This design was run with a modified .lib file in place of the original IHP SG13G2 PDK's. Gate delays, capacitances and power were changed (see the excerpt below), so these are not the results of the original IHP SG13G2. The PDK's .lef, .gds and wire RC files are unchanged.

`src/rtl/vga_timing_gen.sv`:
```
// Parametrised VGA timing generator: pixel/line counters, blanking, sync and
// line/frame start strobes, all registered and advanced only on en.
module vga_timing_gen #(
  parameter int H_ACTIVE  = 1024,
  parameter int H_FP      = 24,
  parameter int H_SYNC    = 136,
  parameter int H_BP      = 160,
  parameter int V_ACTIVE  = 768,
  parameter int V_FP      = 3,
  parameter int V_SYNC    = 6,
  parameter int V_BP      = 29,
  parameter bit HSYNC_POL = 1'b1,
  parameter bit VSYNC_POL = 1'b1,
  parameter int CNT_W     = 11
) (
  input  logic             clk,
  input  logic             rst,
  input  logic             en,
  output logic [CNT_W-1:0] hcount,
  output logic [CNT_W-1:0] vcount,
  output logic             hblnk,
  output logic             vblnk,
  output logic             hsync,
  output logic             vsync,
  output logic             line_start,
  output logic             frame_start
);

  localparam int H_TOTAL     = H_ACTIVE + H_FP + H_SYNC + H_BP;
  localparam int V_TOTAL     = V_ACTIVE + V_FP + V_SYNC + V_BP;
  localparam int HSYNC_START = H_ACTIVE + H_FP;
  localparam int HSYNC_STOP  = HSYNC_START + H_SYNC - 1;
  localparam int VSYNC_START = V_ACTIVE + V_FP;
  localparam int VSYNC_STOP  = VSYNC_START + V_SYNC - 1;

  localparam logic [CNT_W-1:0] H_LAST  = CNT_W'(H_TOTAL - 1);
  localparam logic [CNT_W-1:0] V_LAST  = CNT_W'(V_TOTAL - 1);
  localparam logic [CNT_W-1:0] H_ACT_C = CNT_W'(H_ACTIVE);
  localparam logic [CNT_W-1:0] V_ACT_C = CNT_W'(V_ACTIVE);
  localparam logic [CNT_W-1:0] HS_LO   = CNT_W'(HSYNC_START);
  localparam logic [CNT_W-1:0] HS_HI   = CNT_W'(HSYNC_STOP);
  localparam logic [CNT_W-1:0] VS_LO   = CNT_W'(VSYNC_START);
  localparam logic [CNT_W-1:0] VS_HI   = CNT_W'(VSYNC_STOP);

  if (H_SYNC == 0 || V_SYNC == 0 || H_ACTIVE == 0 || V_ACTIVE == 0) begin : g_bad_zero
    $error("vga_timing_gen: H_SYNC, V_SYNC, H_ACTIVE and V_ACTIVE must be non-zero");
  end
  if (H_TOTAL > (1 << CNT_W) || V_TOTAL > (1 << CNT_W)) begin : g_bad_width
    $error("vga_timing_gen: CNT_W too small for H_TOTAL/V_TOTAL");
  end

  logic             h_wrap;
  logic             v_wrap;
  logic [CNT_W-1:0] h_nxt;
  logic [CNT_W-1:0] v_nxt;
  logic             hblnk_nxt;
  logic             vblnk_nxt;
  logic             hsync_nxt;
  logic             vsync_nxt;

  // Flags are derived from the next counts so they land in the same cycle as the counts.
  always_comb begin
    h_wrap    = (hcount >= H_LAST);
    v_wrap    = (vcount >= V_LAST);
    h_nxt     = h_wrap ? '0 : hcount + CNT_W'(1);
    v_nxt     = vcount;
    if (h_wrap) begin
      v_nxt = v_wrap ? '0 : vcount + CNT_W'(1);
    end
    hblnk_nxt = (h_nxt >= H_ACT_C);
    vblnk_nxt = (v_nxt >= V_ACT_C);
    hsync_nxt = ~(((h_nxt >= HS_LO) && (h_nxt <= HS_HI)) ^ HSYNC_POL);
    vsync_nxt = ~(((v_nxt >= VS_LO) && (v_nxt <= VS_HI)) ^ VSYNC_POL);
  end

  always_ff @(posedge clk or posedge rst) begin
    if (rst) begin
      hcount      <= '0;
      vcount      <= '0;
      hblnk       <= 1'b0;
      vblnk       <= 1'b0;
      hsync       <= ~HSYNC_POL;
      vsync       <= ~VSYNC_POL;
      line_start  <= 1'b0;
      frame_start <= 1'b0;
    end else if (en) begin
      hcount      <= h_nxt;
      vcount      <= v_nxt;
      hblnk       <= hblnk_nxt;
      vblnk       <= vblnk_nxt;
      hsync       <= hsync_nxt;
      vsync       <= vsync_nxt;
      line_start  <= h_wrap;
      frame_start <= h_wrap & v_wrap;
    end
  end

endmodule

```
`config.mk`:
```
export PLATFORM = ihp-sg13g2
export DESIGN_NAME = vga_timing_gen
export DESIGN_NICKNAME = d
export VERILOG_FILES = /design/src/rtl/vga_timing_gen.sv
export SDC_FILE = /design/constraint.sdc
export NUM_CORES = 1
export LEC_CHECK = 0
export BUFFER_PORTS_ARGS = -buffer_cell sg13g2_buf_2
export CAP_MARGIN = 15
export CORE_ASPECT_RATIO = 1.5
export CORE_UTILIZATION = 45
export DETAILED_ROUTE_END_ITERATION = 7
export LIB_FILES = /design/modified/sg13g2_stdcell_typ_1p20V_25C.lib
export PLACE_DENSITY = 0.69
export SYNTH_ARGS = -nofsm -noshare
export SYNTH_HDL_FRONTEND = slang
export SYNTH_SLANG_ARGS = --single-unit
export TNS_END_PERCENT = 30
```
`constraint.sdc`:
```
create_clock -name clk -period 1.1 [get_ports clk]
set_input_delay 0.055 -clock clk [delete_from_list [all_inputs] [get_ports clk]]
set_output_delay 0.055 -clock clk [all_outputs]
set_load 0.005 [all_outputs]
```
`ihp-sg13g2_excerpts/config.mk`:
```
# Some lines of ihp-sg13g2/config.mk
# The design's config.mk overrides what is set with ?=.
export DONT_USE_CELLS += \
sg13g2_lgcp_1 \
sg13g2_sighold \
sg13g2_slgcp_1 \
sg13g2_dfrbp_2
export IO_PLACER_V ?= Metal2
export IO_PLACER_H ?= Metal3
export CORE_MARGIN ?= 17.5
export PLACE_DENSITY ?= 0.65
export MIN_ROUTING_LAYER    ?= Metal2
export MAX_ROUTING_LAYER    ?= Metal5
```
`ihp-sg13g2_excerpts/tech.lef`:
```
# Some lines of ihp-sg13g2/lef/sg13g2_tech.lef
LAYER Metal1
  TYPE ROUTING ;
  DIRECTION HORIZONTAL ;
  PITCH 0.42 ;
  WIDTH 0.16 ;
END Metal1
LAYER Metal2
  TYPE ROUTING ;
  DIRECTION VERTICAL ;
  PITCH 0.48 ;
  WIDTH 0.20 ;
END Metal2
LAYER Metal3
  TYPE ROUTING ;
  DIRECTION HORIZONTAL ;
  PITCH 0.42 ;
  WIDTH 0.20 ;
END Metal3
LAYER Metal4
  TYPE ROUTING ;
  DIRECTION VERTICAL ;
  PITCH 0.48 ;
  WIDTH 0.20 ;
END Metal4
LAYER Metal5
  TYPE ROUTING ;
  DIRECTION HORIZONTAL ;
  PITCH 0.42 ;
  WIDTH 0.20 ;
END Metal5
# Some lines of ihp-sg13g2/lef/sg13g2_stdcell.lef
SITE CoreSite
  CLASS CORE ;
  SIZE 0.48 BY 3.78 ;
END CoreSite
```
`ihp-sg13g2_excerpts/setRC.tcl`:
```
# Some lines of ihp-sg13g2/setRC.tcl
# Resistance in kohm and capacitance in pF, per um of wire. Final timing uses extracted values instead.
set_layer_rc -layer Metal2 -resistance 2.53519E-03 -capacitance 1.69121E-04
set_layer_rc -layer Metal3 -resistance 1.54329E-03 -capacitance 1.82832E-04
set_layer_rc -layer Metal4 -resistance 6.31424E-04 -capacitance 1.66454E-04
set_layer_rc -layer Metal5 -resistance 6.84051E-04 -capacitance 8.57431E-05
set_wire_rc -signal -resistance 2.07259E-03 -capacitance 1.73072E-04
set_wire_rc -clock -resistance 2.48603E-03 -capacitance 1.44812E-04
```
`ihp-sg13g2_excerpts/modified/cells.lib`:
```
/* Modified .lib (not the original IHP SG13G2 values) */
/* Excerpt of the modified library that the flow read. It holds, for a selection of cell families,
   the type with the most instances after synthesis of the first run. Some cells of the worst setup
   path after layout of the first run are included. Delay tables are given for some arcs of that
   path, cut to the rows and columns near its slews and loads. Of an arc's conditions, only those
   that set its delay on the path are kept. The other tables are samples, cut to their first index
   points. Other cells, attributes and tables are omitted. */
/* /design/modified/sg13g2_stdcell_typ_1p20V_25C.lib (modified) */
library (sg13g2_stdcell_typ_1p20V_25C) {
  delay_model : table_lookup;
  capacitive_load_unit (1,pf);
  leakage_power_unit : "1pW";
  time_unit : "1ns";
  voltage_unit : "1V";
  nom_voltage : 1.2;
  power_lut_template (POWER_7x7ds1) {
    variable_1 : input_transition_time;
    variable_2 : total_output_net_capacitance;
  }
  lu_table_template (TIMING_DELAY_7x7ds1) {
    variable_1 : input_net_transition;
    variable_2 : total_output_net_capacitance;
  }
  power_lut_template (passive_POWER_7x1ds1) {
    variable_1 : input_transition_time;
  }
  cell (sg13g2_a21oi_1) {
    area : 9.072;
    cell_leakage_power : 141.951;
    pin (Y) {
      direction : "output";
      function : "!((A1*A2)+B1)";
    }
    pin (A1) {
      direction : "input";
      capacitance : 0.00328517;
      rise_capacitance : 0.00325465;
      fall_capacitance : 0.00331569;
    }
    pin (A2) {
      direction : "input";
      capacitance : 0.00332394;
      rise_capacitance : 0.00337444;
      fall_capacitance : 0.00327344;
    }
    pin (B1) {
      direction : "input";
      capacitance : 0.00313734;
      rise_capacitance : 0.00321419;
      fall_capacitance : 0.00306049;
    }
  }
  cell (sg13g2_a221oi_1) {
    area : 14.5152;
    pin (Y) {
      direction : "output";
      function : "!((A1*A2)+(B1*B2)+C1)";
      timing () {
        related_pin : "B1";
        timing_sense : negative_unate;
        timing_type : combinational;
        when : "(A1 * !A2 * B2 * !C1)";
        cell_fall (TIMING_DELAY_7x7ds1) {
          index_1 ("0.0186, 0.0966");
          index_2 ("0.001, 0.0234");
          values ( \
            "0.0260483, 0.0801095", \
            "0.0440241, 0.104234" \
          );
        }
      }
    }
    pin (A1) {
      direction : "input";
      capacitance : 0.00323354;
      rise_capacitance : 0.00320596;
      fall_capacitance : 0.00326112;
    }
    pin (A2) {
      direction : "input";
      capacitance : 0.00327269;
      rise_capacitance : 0.00332533;
      fall_capacitance : 0.00322007;
    }
    pin (B1) {
      direction : "input";
      capacitance : 0.00318774;
      rise_capacitance : 0.00317867;
      fall_capacitance : 0.00319681;
    }
    pin (B2) {
      direction : "input";
      capacitance : 0.00329244;
      rise_capacitance : 0.00336292;
      fall_capacitance : 0.00322197;
    }
    pin (C1) {
      direction : "input";
      capacitance : 0.00311293;
      rise_capacitance : 0.00319737;
      fall_capacitance : 0.00302849;
    }
  }
  cell (sg13g2_and3_1) {
    area : 12.7008;
    cell_leakage_power : 180.394;
    pin (X) {
      direction : "output";
      function : "(A*B*C)";
    }
    pin (A) {
      direction : "input";
      capacitance : 0.00220608;
      rise_capacitance : 0.00219988;
      fall_capacitance : 0.00221226;
    }
    pin (B) {
      direction : "input";
      capacitance : 0.00218754;
      rise_capacitance : 0.00222418;
      fall_capacitance : 0.00215089;
    }
    pin (C) {
      direction : "input";
      capacitance : 0.00219456;
      rise_capacitance : 0.00224165;
      fall_capacitance : 0.00214746;
    }
  }
  cell (sg13g2_and4_1) {
    area : 14.5152;
    pin (X) {
      direction : "output";
      function : "(A*B*C*D)";
      timing () {
        related_pin : "C";
        timing_sense : positive_unate;
        timing_type : combinational;
        cell_rise (TIMING_DELAY_7x7ds1) {
          index_1 ("0.0186, 0.0966");
          index_2 ("0.001, 0.0234, 0.039");
          values ( \
            "0.111255, 0.179491, 0.21649", \
            "0.134468, 0.202941, 0.240201" \
          );
        }
      }
    }
    pin (A) {
      direction : "input";
      capacitance : 0.0020617;
      rise_capacitance : 0.00205007;
      fall_capacitance : 0.00207333;
    }
    pin (B) {
      direction : "input";
      capacitance : 0.00217134;
      rise_capacitance : 0.00220133;
      fall_capacitance : 0.00214134;
    }
    pin (C) {
      direction : "input";
      capacitance : 0.00216734;
      rise_capacitance : 0.00220542;
      fall_capacitance : 0.00212925;
    }
    pin (D) {
      direction : "input";
      capacitance : 0.00217426;
      rise_capacitance : 0.00222056;
      fall_capacitance : 0.00212795;
    }
  }
  cell (sg13g2_buf_1) {
    area : 7.2576;
    cell_leakage_power : 134.587;
    pin (X) {
      direction : "output";
      function : "A";
      timing () {
        related_pin : "A";
        timing_sense : positive_unate;
        timing_type : combinational;
        cell_rise (TIMING_DELAY_7x7ds1) {
          index_1 ("0.0186, 0.0966");
          index_2 ("0.001, 0.0234");
          values ( \
            "0.0362817, 0.08418", \
            "0.0605712, 0.108936" \
          );
        }
      }
    }
    pin (A) {
      direction : "input";
      capacitance : 0.00212759;
      rise_capacitance : 0.00215517;
      fall_capacitance : 0.00210001;
    }
  }
  cell (sg13g2_dfrbpq_1) {
    area : 48.9888;
    cell_leakage_power : 602.409;
    pin (Q) {
      direction : "output";
      function : "IQ";
      timing () {
        related_pin : "CLK";
        timing_sense : non_unate;
        timing_type : rising_edge;
        cell_rise (TIMING_DELAY_7x7ds1) {
          index_1 ("0.0186, 0.0966");
          index_2 ("0.001, 0.0234");
          values ( \
            "0.112545, 0.15952", \
            "0.139596, 0.186985" \
          );
        }
      }
    }
    pin (CLK) {
      direction : "input";
      capacitance : 0.00246502;
      rise_capacitance : 0.00264272;
      fall_capacitance : 0.00225769;
      internal_power () {
        rise_power (passive_POWER_7x1ds1) {
          index_1 ("0.0186, 0.0966, 0.174");
          values ( \
            "0.00541293, 0.00522364, 0.00523658" \
          );
        }
      }
    }
    pin (D) {
      direction : "input";
      capacitance : 0.00126346;
      rise_capacitance : 0.00125448;
      fall_capacitance : 0.00127245;
    }
    pin (RESET_B) {
      direction : "input";
      capacitance : 0.00452713;
      rise_capacitance : 0.00453597;
      fall_capacitance : 0.00451976;
    }
    ff (IQ,IQN) {
      clear : "RESET_B'";
      clocked_on : "CLK";
      next_state : "D";
    }
  }
  cell (sg13g2_inv_1) {
    area : 5.4432;
    cell_leakage_power : 68.6735;
    pin (Y) {
      direction : "output";
      function : "!(A)";
      timing () {
        related_pin : "A";
        timing_sense : negative_unate;
        timing_type : combinational;
        cell_rise (TIMING_DELAY_7x7ds1) {
          index_1 ("0.0186, 0.0966");
          index_2 ("0.001, 0.0234, 0.039");
          values ( \
            "0.0222099, 0.0916887, 0.138388", \
            "0.0430201, 0.137569, 0.186129" \
          );
        }
      }
    }
    pin (A) {
      direction : "input";
      capacitance : 0.0031542;
      rise_capacitance : 0.00321112;
      fall_capacitance : 0.00309728;
    }
  }
  cell (sg13g2_mux2_1) {
    area : 18.144;
    cell_leakage_power : 295.607;
    pin (X) {
      direction : "output";
      function : "(!S*A0)+(S*A1)";
      timing () {
        related_pin : "A0";
        timing_sense : positive_unate;
        timing_type : combinational;
        cell_rise (TIMING_DELAY_7x7ds1) {
          index_1 ("0.0186, 0.0966");
          index_2 ("0.001, 0.0234");
          values ( \
            "0.0451022, 0.0854183", \
            "0.0653764, 0.105882" \
          );
        }
      }
    }
    pin (A0) {
      direction : "input";
      capacitance : 0.00225225;
      rise_capacitance : 0.00228664;
      fall_capacitance : 0.00221784;
    }
    pin (A1) {
      direction : "input";
      capacitance : 0.00233653;
      rise_capacitance : 0.00237079;
      fall_capacitance : 0.00230228;
    }
    pin (S) {
      direction : "input";
      capacitance : 0.00409075;
      rise_capacitance : 0.00412824;
      fall_capacitance : 0.00405326;
    }
  }
  cell (sg13g2_nand2_1) {
    area : 7.2576;
    cell_leakage_power : 129.181;
    pin (Y) {
      direction : "output";
      function : "!(A*B)";
      internal_power () {
        related_pin : "B";
        rise_power (POWER_7x7ds1) {
          index_1 ("0.0186, 0.0966, 0.174");
          index_2 ("0.001, 0.0234");
          values ( \
            "0.00149616, 0.00160932", \
            "0.00137915, 0.00150491", \
            "0.00146838, 0.00145761" \
          );
        }
      }
    }
    pin (A) {
      direction : "input";
      capacitance : 0.00256848;
      rise_capacitance : 0.0026056;
      fall_capacitance : 0.00253136;
    }
    pin (B) {
      direction : "input";
      capacitance : 0.00265053;
      rise_capacitance : 0.00275547;
      fall_capacitance : 0.00254558;
    }
  }
  cell (sg13g2_nand3b_1) {
    area : 12.7008;
    pin (Y) {
      direction : "output";
      function : "!(!A_N*B*C)";
      timing () {
        related_pin : "A_N";
        timing_sense : positive_unate;
        timing_type : combinational;
        cell_fall (TIMING_DELAY_7x7ds1) {
          index_1 ("0.0186, 0.0966");
          index_2 ("0.001, 0.0234");
          values ( \
            "0.0769096, 0.216198", \
            "0.108786, 0.248093" \
          );
        }
      }
    }
    pin (A_N) {
      direction : "input";
      capacitance : 0.00197808;
      rise_capacitance : 0.00200474;
      fall_capacitance : 0.00195141;
    }
    pin (B) {
      direction : "input";
      capacitance : 0.00264605;
      rise_capacitance : 0.00274012;
      fall_capacitance : 0.00255197;
    }
    pin (C) {
      direction : "input";
      capacitance : 0.00266096;
      rise_capacitance : 0.00276892;
      fall_capacitance : 0.00255299;
    }
  }
  cell (sg13g2_nor2_1) {
    area : 7.2576;
    cell_leakage_power : 80.4358;
    pin (Y) {
      direction : "output";
      function : "!(A+B)";
    }
    pin (A) {
      direction : "input";
      capacitance : 0.00367922;
      rise_capacitance : 0.00364474;
      fall_capacitance : 0.00371371;
    }
    pin (B) {
      direction : "input";
      capacitance : 0.00353206;
      rise_capacitance : 0.00362125;
      fall_capacitance : 0.00344286;
    }
  }
  cell (sg13g2_nor2_2) {
    area : 10.8864;
    pin (Y) {
      direction : "output";
      function : "!(A+B)";
      timing () {
        related_pin : "A";
        timing_sense : negative_unate;
        timing_type : combinational;
        cell_rise (TIMING_DELAY_7x7ds1) {
          index_1 ("0.0966, 0.174, 0.3294");
          index_2 ("0.0234, 0.039, 0.0648");
          values ( \
            "0.0807698, 0.108, 0.152311", \
            "0.0948307, 0.123649, 0.168843", \
            "0.117105, 0.150251, 0.199431" \
          );
        }
      }
    }
    pin (A) {
      direction : "input";
      capacitance : 0.00702202;
      rise_capacitance : 0.0069667;
      fall_capacitance : 0.00707734;
    }
    pin (B) {
      direction : "input";
      capacitance : 0.00678123;
      rise_capacitance : 0.00695886;
      fall_capacitance : 0.00660359;
    }
  }
  cell (sg13g2_o21ai_1) {
    area : 9.072;
    cell_leakage_power : 229.218;
    pin (Y) {
      direction : "output";
      function : "!((A1+A2)*B1)";
      timing () {
        related_pin : "A2";
        timing_sense : negative_unate;
        timing_type : combinational;
        cell_rise (TIMING_DELAY_7x7ds1) {
          index_1 ("0.0186, 0.0966");
          index_2 ("0.001, 0.0234, 0.039");
          values ( \
            "0.0473719, 0.175255, 0.262226", \
            "0.0711969, 0.204114, 0.29137" \
          );
        }
      }
      internal_power () {
        related_pin : "B1";
        rise_power (POWER_7x7ds1) {
          index_1 ("0.0186, 0.0966, 0.174");
          index_2 ("0.001, 0.0234");
          values ( \
            "0.00138091, 0.00179967", \
            "0.00125586, 0.00160722", \
            "0.00137676, 0.00148926" \
          );
        }
      }
    }
    pin (A1) {
      direction : "input";
      capacitance : 0.00360756;
      rise_capacitance : 0.00370667;
      fall_capacitance : 0.00350844;
    }
    pin (A2) {
      direction : "input";
      capacitance : 0.00357444;
      rise_capacitance : 0.00377447;
      fall_capacitance : 0.00337442;
    }
    pin (B1) {
      direction : "input";
      capacitance : 0.0034343;
      rise_capacitance : 0.00353059;
      fall_capacitance : 0.00333801;
    }
  }
  cell (sg13g2_or2_1) {
    area : 9.072;
    cell_leakage_power : 128.682;
    pin (X) {
      direction : "output";
      function : "(A+B)";
      timing () {
        related_pin : "A";
        timing_sense : positive_unate;
        timing_type : combinational;
        cell_rise (TIMING_DELAY_7x7ds1) {
          index_1 ("0.0186, 0.0966, 0.174");
          index_2 ("0.001, 0.0234, 0.039");
          values ( \
            "0.0377657, 0.0819685, 0.111069", \
            "0.0626654, 0.107219, 0.136354", \
            "0.078723, 0.123859, 0.152967" \
          );
        }
      }
    }
    pin (A) {
      direction : "input";
      capacitance : 0.00224656;
      rise_capacitance : 0.00223796;
      fall_capacitance : 0.00225515;
    }
    pin (B) {
      direction : "input";
      capacitance : 0.00209038;
      rise_capacitance : 0.00213755;
      fall_capacitance : 0.0020432;
    }
  }
}
```
# results with the modified .lib
After elaboration in Yosys (flattened, before gate mapping)

Cells that the tools add are included.

Eq/ne operators: 0
Shift-type cells: 0
Add/sub/neg operators: 2
Mux-type cells: 3
Multipliers: 0
$lt $le $gt $ge: 8
Div/mod/pow operators: 0
Reductions and logical operators: 2
Bitwise logic cells: 1

Operators with widths:

| cell                                                   | number |
|---|---|
| >= comparator 11 x 10 -> 1 bit (second input constant) | 3 |
| >= comparator 11 bit (second input constant)           | 3 |
| two-way mux 11 bit                                     | 3 |
| adder 11 x 1 -> 11 bit (second input constant)         | 2 |
| <= comparator 11 x 10 -> 1 bit (second input constant) | 1 |
| <= comparator 11 bit (second input constant)           | 1 |
| logical AND 1 bit                                      | 2 |
| AND 1 bit                                              | 1 |

Bits in read-only memories: 0
Latch bits: 0
Flip-flop bits (word level): 28
Logic and storage cells: 24
Bits in writable memories: 0
Input port bits: 3
Memories kept: 0

Logic depth before layout (Yosys ltp)

Gate-level depths: netlist of the first run.

Depth after elaboration: 5
Gate-level depth with buffers: 9

Worst setup path before layout of the first run

Ideal clock, no wire load.

Path kind: register to register
Start point: register hcount[3]
End point: register vcount[2]
Cell stages (with the launch flop): 7
Arrival: 0.814 ns
Clock period less this slack: 0.904 ns
Setup time: 0.089 ns
Setup slack: 0.196 ns
Path through: dfrbpq_1 -> and4_1 -> a221oi_1 -> nand3b_1 -> nor2_2 -> nand3_1 -> o21ai_1

Longest elaborated chain between the ends: 2

Ends and longest elaborated chain:

| item                   | RTL line | text |
|---|---|---|
| start, declared        | 19       | `output logic [CNT_W-1:0] hcount,` |
| start signal, assigned | 87       | `hcount <= h_nxt;` |
| >= comparator 11 bit   | 63       | `h_wrap = (hcount >= H_LAST);` |
| two-way mux 11 bit     | 67       | `if (h_wrap) begin` |
| end signal, assigned   | 88       | `vcount <= v_nxt;` |
| end, declared          | 20       | `output logic [CNT_W-1:0] vcount,` |

Every way passes these cells.
A chain may end at the register's enable or synchronous reset.

Final worst setup path of the first run

Start point: register hcount[2]
End point: register vcount[1]

The elaborated chain is that of the path after synthesis.

Cells and area after synthesis of the first run, for the excerpt's cell types

Instances and area:

| cell                          | number | total area (um^2) |
|---|---|---|
| o21ai_1                       | 35     | 317.5 |
| dfrbpq_1                      | 27     | 1322.7 |
| nand2_1                       | 18     | 130.6 |
| nor2_1                        | 15     | 108.9 |
| a21oi_1                       | 9      | 81.6 |
| buf_1                         | 9      | 65.3 |
| inv_1                         | 9      | 49.0 |
| and3_1                        | 5      | 63.5 |
| a221oi_1                      | 4      | 58.1 |
| or2_1                         | 3      | 27.2 |
| mux2_1                        | 2      | 36.3 |
| and4_1                        | 2      | 29.0 |
| nand3b_1                      | 2      | 25.4 |
| nor2_2                        | 1      | 10.9 |
| types not in the excerpt (12) | 57     | 573.2 |
| all cells                     | 198    | 2899.3 |

Cell delays on the worst setup path of the routed design of the first run

With extracted wires. A load is pins plus wire; the timer also models wire resistance, so a delay can differ from the table's value at that load.

Path kind: register to register
Launch clock arrival: 0.1337 ns

Arc by arc:

| cell     | timing arc | transitions | wire delay to the input (ns) | input transition (ns) | fanout | output load (pF) | cell delay (ns) |
|---|---|---|---|---|---|---|---|
| dfrbpq_1 | CLK->Q     | rise->rise  | 0.0000                       | 0.0330                | 6      | 0.0199           | 0.1571 |
| and4_1   | C->X       | rise->rise  | 0.0002                       | 0.0634                | 5      | 0.0216           | 0.1873 |
| a221oi_1 | B1->Y      | rise->fall  | 0.0004                       | 0.0910                | 3      | 0.0095           | 0.0653 |
| nand3b_1 | A_N->Y     | fall->fall  | 0.0001                       | 0.0612                | 3      | 0.0156           | 0.1852 |
| nor2_2   | A->Y       | fall->rise  | 0.0002                       | 0.1556                | 7      | 0.0285           | 0.1006 |
| buf_1    | A->X       | rise->rise  | 0.0003                       | 0.0827                | 3      | 0.0102           | 0.0761 |
| nand2_1  | B->Y       | rise->fall  | 0.0001                       | 0.0377                | 1      | 0.0043           | 0.0560 |
| o21ai_1  | A2->Y      | fall->rise  | 0.0000                       | 0.0508                | 1      | 0.0024           | 0.0654 |

Arrival: 1.0280 ns
Required time: 1.1469 ns
Setup slack: 0.1189 ns

# results with the modified .lib
==> results of run 1 <==
[cell usage after synthesis, types with 2 or more instances]
master / number
buf_1: 9
o21ai_1: 35
nor3_1: 12
inv_1: 9
a22oi_1: 4
a21oi_1: 9
or2_1: 3
buf_2: 3
nor2b_1: 3
nor4_1: 4
and3_1: 5
nand3b_1: 2
nand2b_1: 4
mux2_1: 2
and4_1: 2
nor2_1: 15
and2_1: 3
dfrbpq_1: 27
a221oi_1: 4
a21o_1: 8
nand2_1: 18
nand4_1: 2
nand3_1: 12
[stage by stage]
| step | area, um^2 | hold slack [ns] |
|---|---|---|
| floorplan | 2899 | 0.1704 |
| global placement | 3253 | 0.2005 |
| detailed placement | 3253 | 0.2034 |
| CTS | 3335 | 0.1347 |
| global route | 3353 | 0.1442 |
| finish | 3353 | 0.1426 |
[metal layers]
layer,routed length [um],global-route usage,share of wire,vias up
Metal5,0,0,0,-
Metal4,244,0,0.042,0
Metal3,2182,0.08144,0.38,43
Metal2,3341,0.1807,0.58,685
Metal1,-,-,-,826
[layout make-up]
| class | count | area [um^2] |
|---|---|---|
| clock buffer | 6 | 81.65 |
| timing repair buffer | 56 | 468.1 |
| sequential | 27 | 1323 |
| fill | 388 | 2816 |
| multi-input combinational | 149 | 1432 |
| inverter | 9 | 48.99 |
[report_power, final]
part	internal (W)	total (W)	switching (W)
clock network	0.000121	0.000310	0.000189
logic	0.000110	0.000270	0.000161
registers	0.000729	0.000813	0.0000837
[cell usage in the layout (no fill, tap or decap), drive strengths merged]
cell type  count
a21o           8
nand2         18
and3           5
and2           3
nor3          12
a221oi         4
dfrbpq        27
nor2          16
buf           62
nor4           4
nand3         12
nand3b         2
o21ai         35
or3            1
or2            3
mux2           2
and4           2
a21oi          9
nand4          2
inv            9
a22oi          4
nand2b         4
nor2b          3
[sequential cells by signal, indices dropped and copies added, names as in the netlist]
register and count:
frame_start 1, vsync 1, vcount 11, hcount 11
line_start 1, hsync 1, vblnk 1
[how the worst max path moves through the flow]
stage / start / depth (start not counted) / endpoint / slack [ns]
after floorplan: hcount[3]$_DFFE_PP0P_ / 6 / vcount[2]$_DFFE_PP0P_ / 0.20
after global placement: hcount[2]$_DFFE_PP0P_ / 7 / vcount[1]$_DFFE_PP0P_ / 0.15
after detailed placement: hcount[2]$_DFFE_PP0P_ / 7 / vsync$_DFFE_PP0P_ / 0.11
after CTS: hcount[2]$_DFFE_PP0P_ / 7 / vsync$_DFFE_PP0P_ / 0.1
after global routing: hcount[0]$_DFFE_PP0P_ / 7 / vsync$_DFFE_PP0P_ / 0.04
final: hcount[2]$_DFFE_PP0P_ / 7 / vcount[1]$_DFFE_PP0P_ / 0.12
[cell families (layout without fill, tap and decap cells)]
logic type / count (synthesis) / count (layout) / share of synthesized area
AND/OR/NAND/NOR: 87 / 87 / 0.2697
AO/OA/AOI/OAI: 60 / 60 / 0.2077
buffers and inverters: 22 / 71 / 0.05382
flip-flops: 27 / 27 / 0.4562
multiplexers: 2 / 2 / 0.01252
[worst register-to-register path, stage by stage, from the launching register on]
cell and delay [ns]:
dfrbpq_1 0.16, and4_1 0.19, a221oi_1 0.07, nand3b_1 0.19
nor2_2 0.10, buf_1 0.08, nand2_1 0.06, o21ai_1 0.07
[timing repair]
action | in CTS | in global routing
resized for setup | 0 | 1
setup endpoints to repair | 0 | 1
setup buffers | 0 | 1
==> results.sh, run 1 <==
export IMPL_outcome="finished clean"
export IMPL_max_freq_mhz=1019
export IMPL_num_vias=1554
export IMPL_drt_initial_drc_count=117
export IMPL_finalHoldViolCount=0
export IMPL_ant_nets=0
export IMPL_stdcell_count=247
export IMPL_clock_path_buffers=2
export IMPL_nNetsFinal=251
export IMPL_setup_ws_ns=0.1189
export IMPL_end_kind="flip-flop"
export IMPL_r2r_start="hcount[2]$_DFFE_PP0P_"
export IMPL_pre_cts_slack_ns=0.1124
export IMPL_arrival_ns=1.03
export IMPL_cts_tree="built"
export IMPL_grt_pass1_vias=1485
export IMPL_relSlewSlack=0.9235
export IMPL_slowest_stage="and4_1"
export IMPL_fin_skew_ns=0.001655
export IMPL_cts_buffers=5
export IMPL_grt_overflow_total=0
export IMPL_netlist_area_mm2=0.002899
export IMPL_synth_largest_area_cell="dfrbpq_1"
export IMPL_tapcell_inserted=0
export IMPL_reg2reg_to="vcount[1]$_DFFE_PP0P_"
export IMPL_wl_per_cell_um=23.35
export IMPL_drv_fanout=0
export IMPL_slew_viol_final=0
export IMPL_worstSetupPathType="reg2reg"
export IMPL_vdd_drop_max_mv=2.864
export IMPL_p_leak_nw=242.8
export IMPL_hpwl_um=4549
export IMPL_core_mm2=0.006169
export IMPL_ff2ff_path_depth=7
export IMPL_synth_ff_latch_count=27
export IMPL_period_minus_slack_ns=0.9811
export IMPL_cp_max_fo=7
export IMPL_synthCells=198
export IMPL_post_route_drc_count=0
export IMPL_cts_sinks=27
export IMPL_hp_start="en"
export IMPL_dieArea_mm2=0.01340
export IMPL_dp_cells=240
export IMPL_fin_tns_setup_ns=0
export IMPL_synth_avg_cell_area_um2=14.64
export IMPL_drt_wl_total_um=5767
export IMPL_path_clk_slew_ns=0.03
export IMPL_area_growth_pct=15.64
export IMPL_root_buffer="buf_4"
export IMPL_yosys_area_top_type_share=0.4562
export IMPL_die_w_um=100.5
export IMPL_io_pins=31
export IMPL_hold_end="vsync$_DFFE_PP0P_"
export IMPL_required_ns=1.15
export IMPL_synthFlopType="dfrbpq_1"
export IMPL_hold_buffers=0
export IMPL_drive_above_1_share=0.1579
export IMPL_yosysSeqAreaShare=0.4562
export IMPL_place_port_buffers=30
export IMPL_initial_utilization=0.4700
export IMPL_grt_pass1_wl_um=9468
export IMPL_die_h_um=133.3
export IMPL_yosys_warnings=1
export IMPL_crit_family="simple AND/OR/NAND/NOR gates"
export IMPL_dr_pass1_iters=4
export IMPL_cts_htree_levels=2
export IMPL_worst_slew_pin_slew_ns=0.1919
export IMPL_p_per_area_mw_per_mm2=415.3
export IMPL_max_stage_delay_ns=0.19
export IMPL_yosys_top_cells_area="dfrbpq_1 46%, o21ai_1 11%, nand2_1 4.5%, nor2_1 3.8%, nand3_1 3.8%"
export IMPL_drv_cap=0
export IMPL_cp_cell_sequence="and4_1 > a221oi_1 > nand3b_1 > nor2_2 > buf_1 > nand2_1 > o21ai_1"
export IMPL_track_usage=0.06310
export IMPL_p_total_w=0.001393
export IMPL_whs_path_depth=4
export IMPL_row_count=25
export IMPL_post_route_period_util=0.8919
export IMPL_startpoint_type="flip-flop"
export IMPL_clkLatencyLatePin_ns=0.13
export IMPL_globalplace_congestion=0.4675
export IMPL_syn_nets=201
export IMPL_num_antenna_cells=0
export IMPL_path_buf_inv=1
export IMPL_viasPerCell=6.291
export IMPL_finalSetupViolations=0
export IMPL_hold_class="in2reg"
export IMPL_synth_cell_types=26
export IMPL_post_route_util=0.5435
export IMPL_antenna_found_initial=0
export IMPL_rsz0062_at_grt="no"
export IMPL_grt_max_degree=9
export IMPL_r2r_slack_ns=0.12
(Power assumes the default switching activity.)
==> inputs of run 2 (changes only) <==
--- a/config.mk
+++ b/config.mk
@@ -7,11 +7,10 @@
 export LEC_CHECK = 0
 export BUFFER_PORTS_ARGS = -buffer_cell sg13g2_buf_2
 export CAP_MARGIN = 15
-export CORE_ASPECT_RATIO = 1.5
-export CORE_UTILIZATION = 45
+export CORE_UTILIZATION = 56
 export DETAILED_ROUTE_END_ITERATION = 7
 export LIB_FILES = /design/modified/sg13g2_stdcell_typ_1p20V_25C.lib
-export PLACE_DENSITY = 0.69
+export PLACE_DENSITY = 0.83
 export SYNTH_ARGS = -nofsm -noshare
 export SYNTH_HDL_FRONTEND = slang
 export SYNTH_SLANG_ARGS = --single-unit
# results with the modified .lib
==> results.sh, run 2 (synthesis gave the netlist of run 1 again) <==
export IMPL_dieArea_mm2=0.01144
export IMPL_ant_nets=0
export IMPL_post_route_period_util=0.9327
export IMPL_end_kind="flip-flop"
export IMPL_path_buf_inv=2
export IMPL_drv_cap=0
export IMPL_hpwl_um=4673
export IMPL_place_port_buffers=30
export IMPL_antenna_found_initial=0
export IMPL_die_h_um=107.0
export IMPL_area_growth_pct=14.58
export IMPL_dr_wl_metal3_um=2427
export IMPL_nNetsFinal=248
export IMPL_cts_htree_levels=2
export IMPL_drt_wl_total_um=5864
export IMPL_layout_commonest_cell="o21ai_1"
export IMPL_finalSetupViolations=0
export IMPL_drt_initial_drc_count=158
export IMPL_wl_metal2_um=3150
export IMPL_r2r_slack_ns=0.07
export IMPL_cts_sinks=27
export IMPL_slowest_stage="and4_1"
export IMPL_drv_fanout=0
export IMPL_worstSetupPathType="reg2reg"
export IMPL_period_minus_slack_ns=1.026
export IMPL_core_mm2=0.004866
export IMPL_arrival_ns=1.07
export IMPL_grt_max_degree=9
export IMPL_row_count=18
export IMPL_hp_start="en"
export IMPL_p_total_w=0.001398
export IMPL_whs_path_depth=3
export IMPL_dp_cells=238
export IMPL_stdcell_count=244
export IMPL_dr_pass1_iters=4
export IMPL_viasPerCell=6.529
export IMPL_path_clk_slew_ns=0.03
export IMPL_grt_overflow_total=0
export IMPL_max_freq_mhz=974.7
export IMPL_grt_pass1_vias=1561
export IMPL_worst_slew_pin_slew_ns=0.1980
export IMPL_rsz0062_at_grt="no"
export IMPL_startpoint_type="flip-flop"
export IMPL_cts_tree="built"
export IMPL_track_usage=0.07680
export IMPL_top_regs="hcount (11), vcount (11)"
export IMPL_cts_buffers=5
export IMPL_num_antenna_cells=0
export IMPL_globalplace_congestion=0.4731
export IMPL_ff2ff_path_depth=7
export IMPL_wl_per_cell_um=24.03
export IMPL_required_ns=1.15
export IMPL_p_per_area_mw_per_mm2=420.9
export IMPL_fin_skew_ns=0.002560
export IMPL_post_route_drc_count=0
export IMPL_clock_path_buffers=2
export IMPL_num_vias=1593
export IMPL_postCtsSetupRepairBufs=0
export IMPL_max_stage_delay_ns=0.19
export IMPL_drive_above_1_share=0.1680
export IMPL_critical_path_most_common_cell="o21ai_1"
export IMPL_outcome="finished clean"
export IMPL_cp_max_fo=8
export IMPL_initial_utilization=0.5958
export IMPL_finalHoldViolCount=0
export IMPL_reg2reg_to="vcount[2]$_DFFE_PP0P_"
export IMPL_r2r_start="hcount[3]$_DFFE_PP0P_"
export IMPL_hold_end="hsync$_DFFE_PP0P_"
export IMPL_tapcell_inserted=0
export IMPL_relSlewSlack=0.9210
export IMPL_crit_family="simple AND/OR/NAND/NOR gates"
export IMPL_fin_tns_setup_ns=0
export IMPL_final_cell_mix="35 x o21ai_1, 34 x buf_2, 27 x dfrbpq_1"
export IMPL_clkLatencyLatePin_ns=0.13
export IMPL_metal4WireLength_um=261
export IMPL_root_buffer="buf_4"
export IMPL_p_leak_nw=143.6
export IMPL_fin_area_mm2=0.003322
export IMPL_path_depth=7
export IMPL_vdd_drop_max_mv=5.514
export IMPL_cp_cell_sequence="and4_1 > a221oi_1 > nand3b_1 > buf_2 > buf_1 > o21ai_1 > o21ai_1"
export IMPL_die_w_um=107.0
export IMPL_placed_cell_area_mm2=0.003235
export IMPL_grt_pass1_wl_um=9777
export IMPL_hold_ws_ns=0.07993
export IMPL_slew_viol_final=0
export IMPL_hold_class="in2reg"
export IMPL_io_pins=31
## run 2: final cells by class
| class | count | area (um^2) |
|---|---|---|
| Fill cell | 263 | 1544 |
| Clock buffer | 6 | 81.65 |
| Sequential cell | 27 | 1323 |
| Inverter | 9 | 48.99 |
| Timing Repair Buffer | 53 | 444.5 |
| Multi-Input combinational cell | 149 | 1424 |
## run 2: per-stage QoR
step	setup WS, ns	util
final	0.07401	0.6827
after global routing	0.002012	0.6827
after detailed placement	0.06556	0.6648
after floorplan	0.1963	-
after CTS	0.05282	0.6816
after global placement	0.1302	0.6648
## run 2: report_power, final
part	switching, W	internal, W
combinational	0.000163	0.000110
clock	0.000183	0.000121
sequential	0.0000924	0.000729
## run 2: worst max-delay path by stage
| stage | start | slack, ns | endpoint |
|---|---|---|---|
| 2_1_floorplan | hcount[3]$_DFFE_PP0P_ | 0.20 | vcount[2]$_DFFE_PP0P_ |
| 3_3_place_gp | hcount[3]$_DFFE_PP0P_ | 0.13 | vcount[1]$_DFFE_PP0P_ |
| 3_5_place_dp | hcount[3]$_DFFE_PP0P_ | 0.07 | vcount[2]$_DFFE_PP0P_ |
| 4_1_cts | hcount[0]$_DFFE_PP0P_ | 0.05 | vcount[2]$_DFFE_PP0P_ |
| 5_1_grt | hcount[0]$_DFFE_PP0P_ | 0.002 | vsync$_DFFE_PP0P_ |
| 6_report | hcount[3]$_DFFE_PP0P_ | 0.07 | vcount[2]$_DFFE_PP0P_ |
## run 2: timing repair
item                       4_1_cts  5_1_grt
hold endpoints to repair         0        0
resized for setup                0        2
hold buffers                     0        0
setup endpoints to repair        0        8
## run 2: worst register-to-register path, stage delays in order, from the launching register on
cell,delay [ns]
dfrbpq_1,0.16
and4_1,0.19
a221oi_1,0.06
nand3b_1,0.19
buf_2,0.13
buf_1,0.08
o21ai_1,0.09
o21ai_1,0.04
## run 2: routing by layer
metal,GRT usage,vias up,part of all wire
Metal5,0,-,0.0041
Metal4,0.0004283,2,0.045
Metal3,0.1144,67,0.41
Metal2,0.2034,707,0.54
Metal1,-,817,-
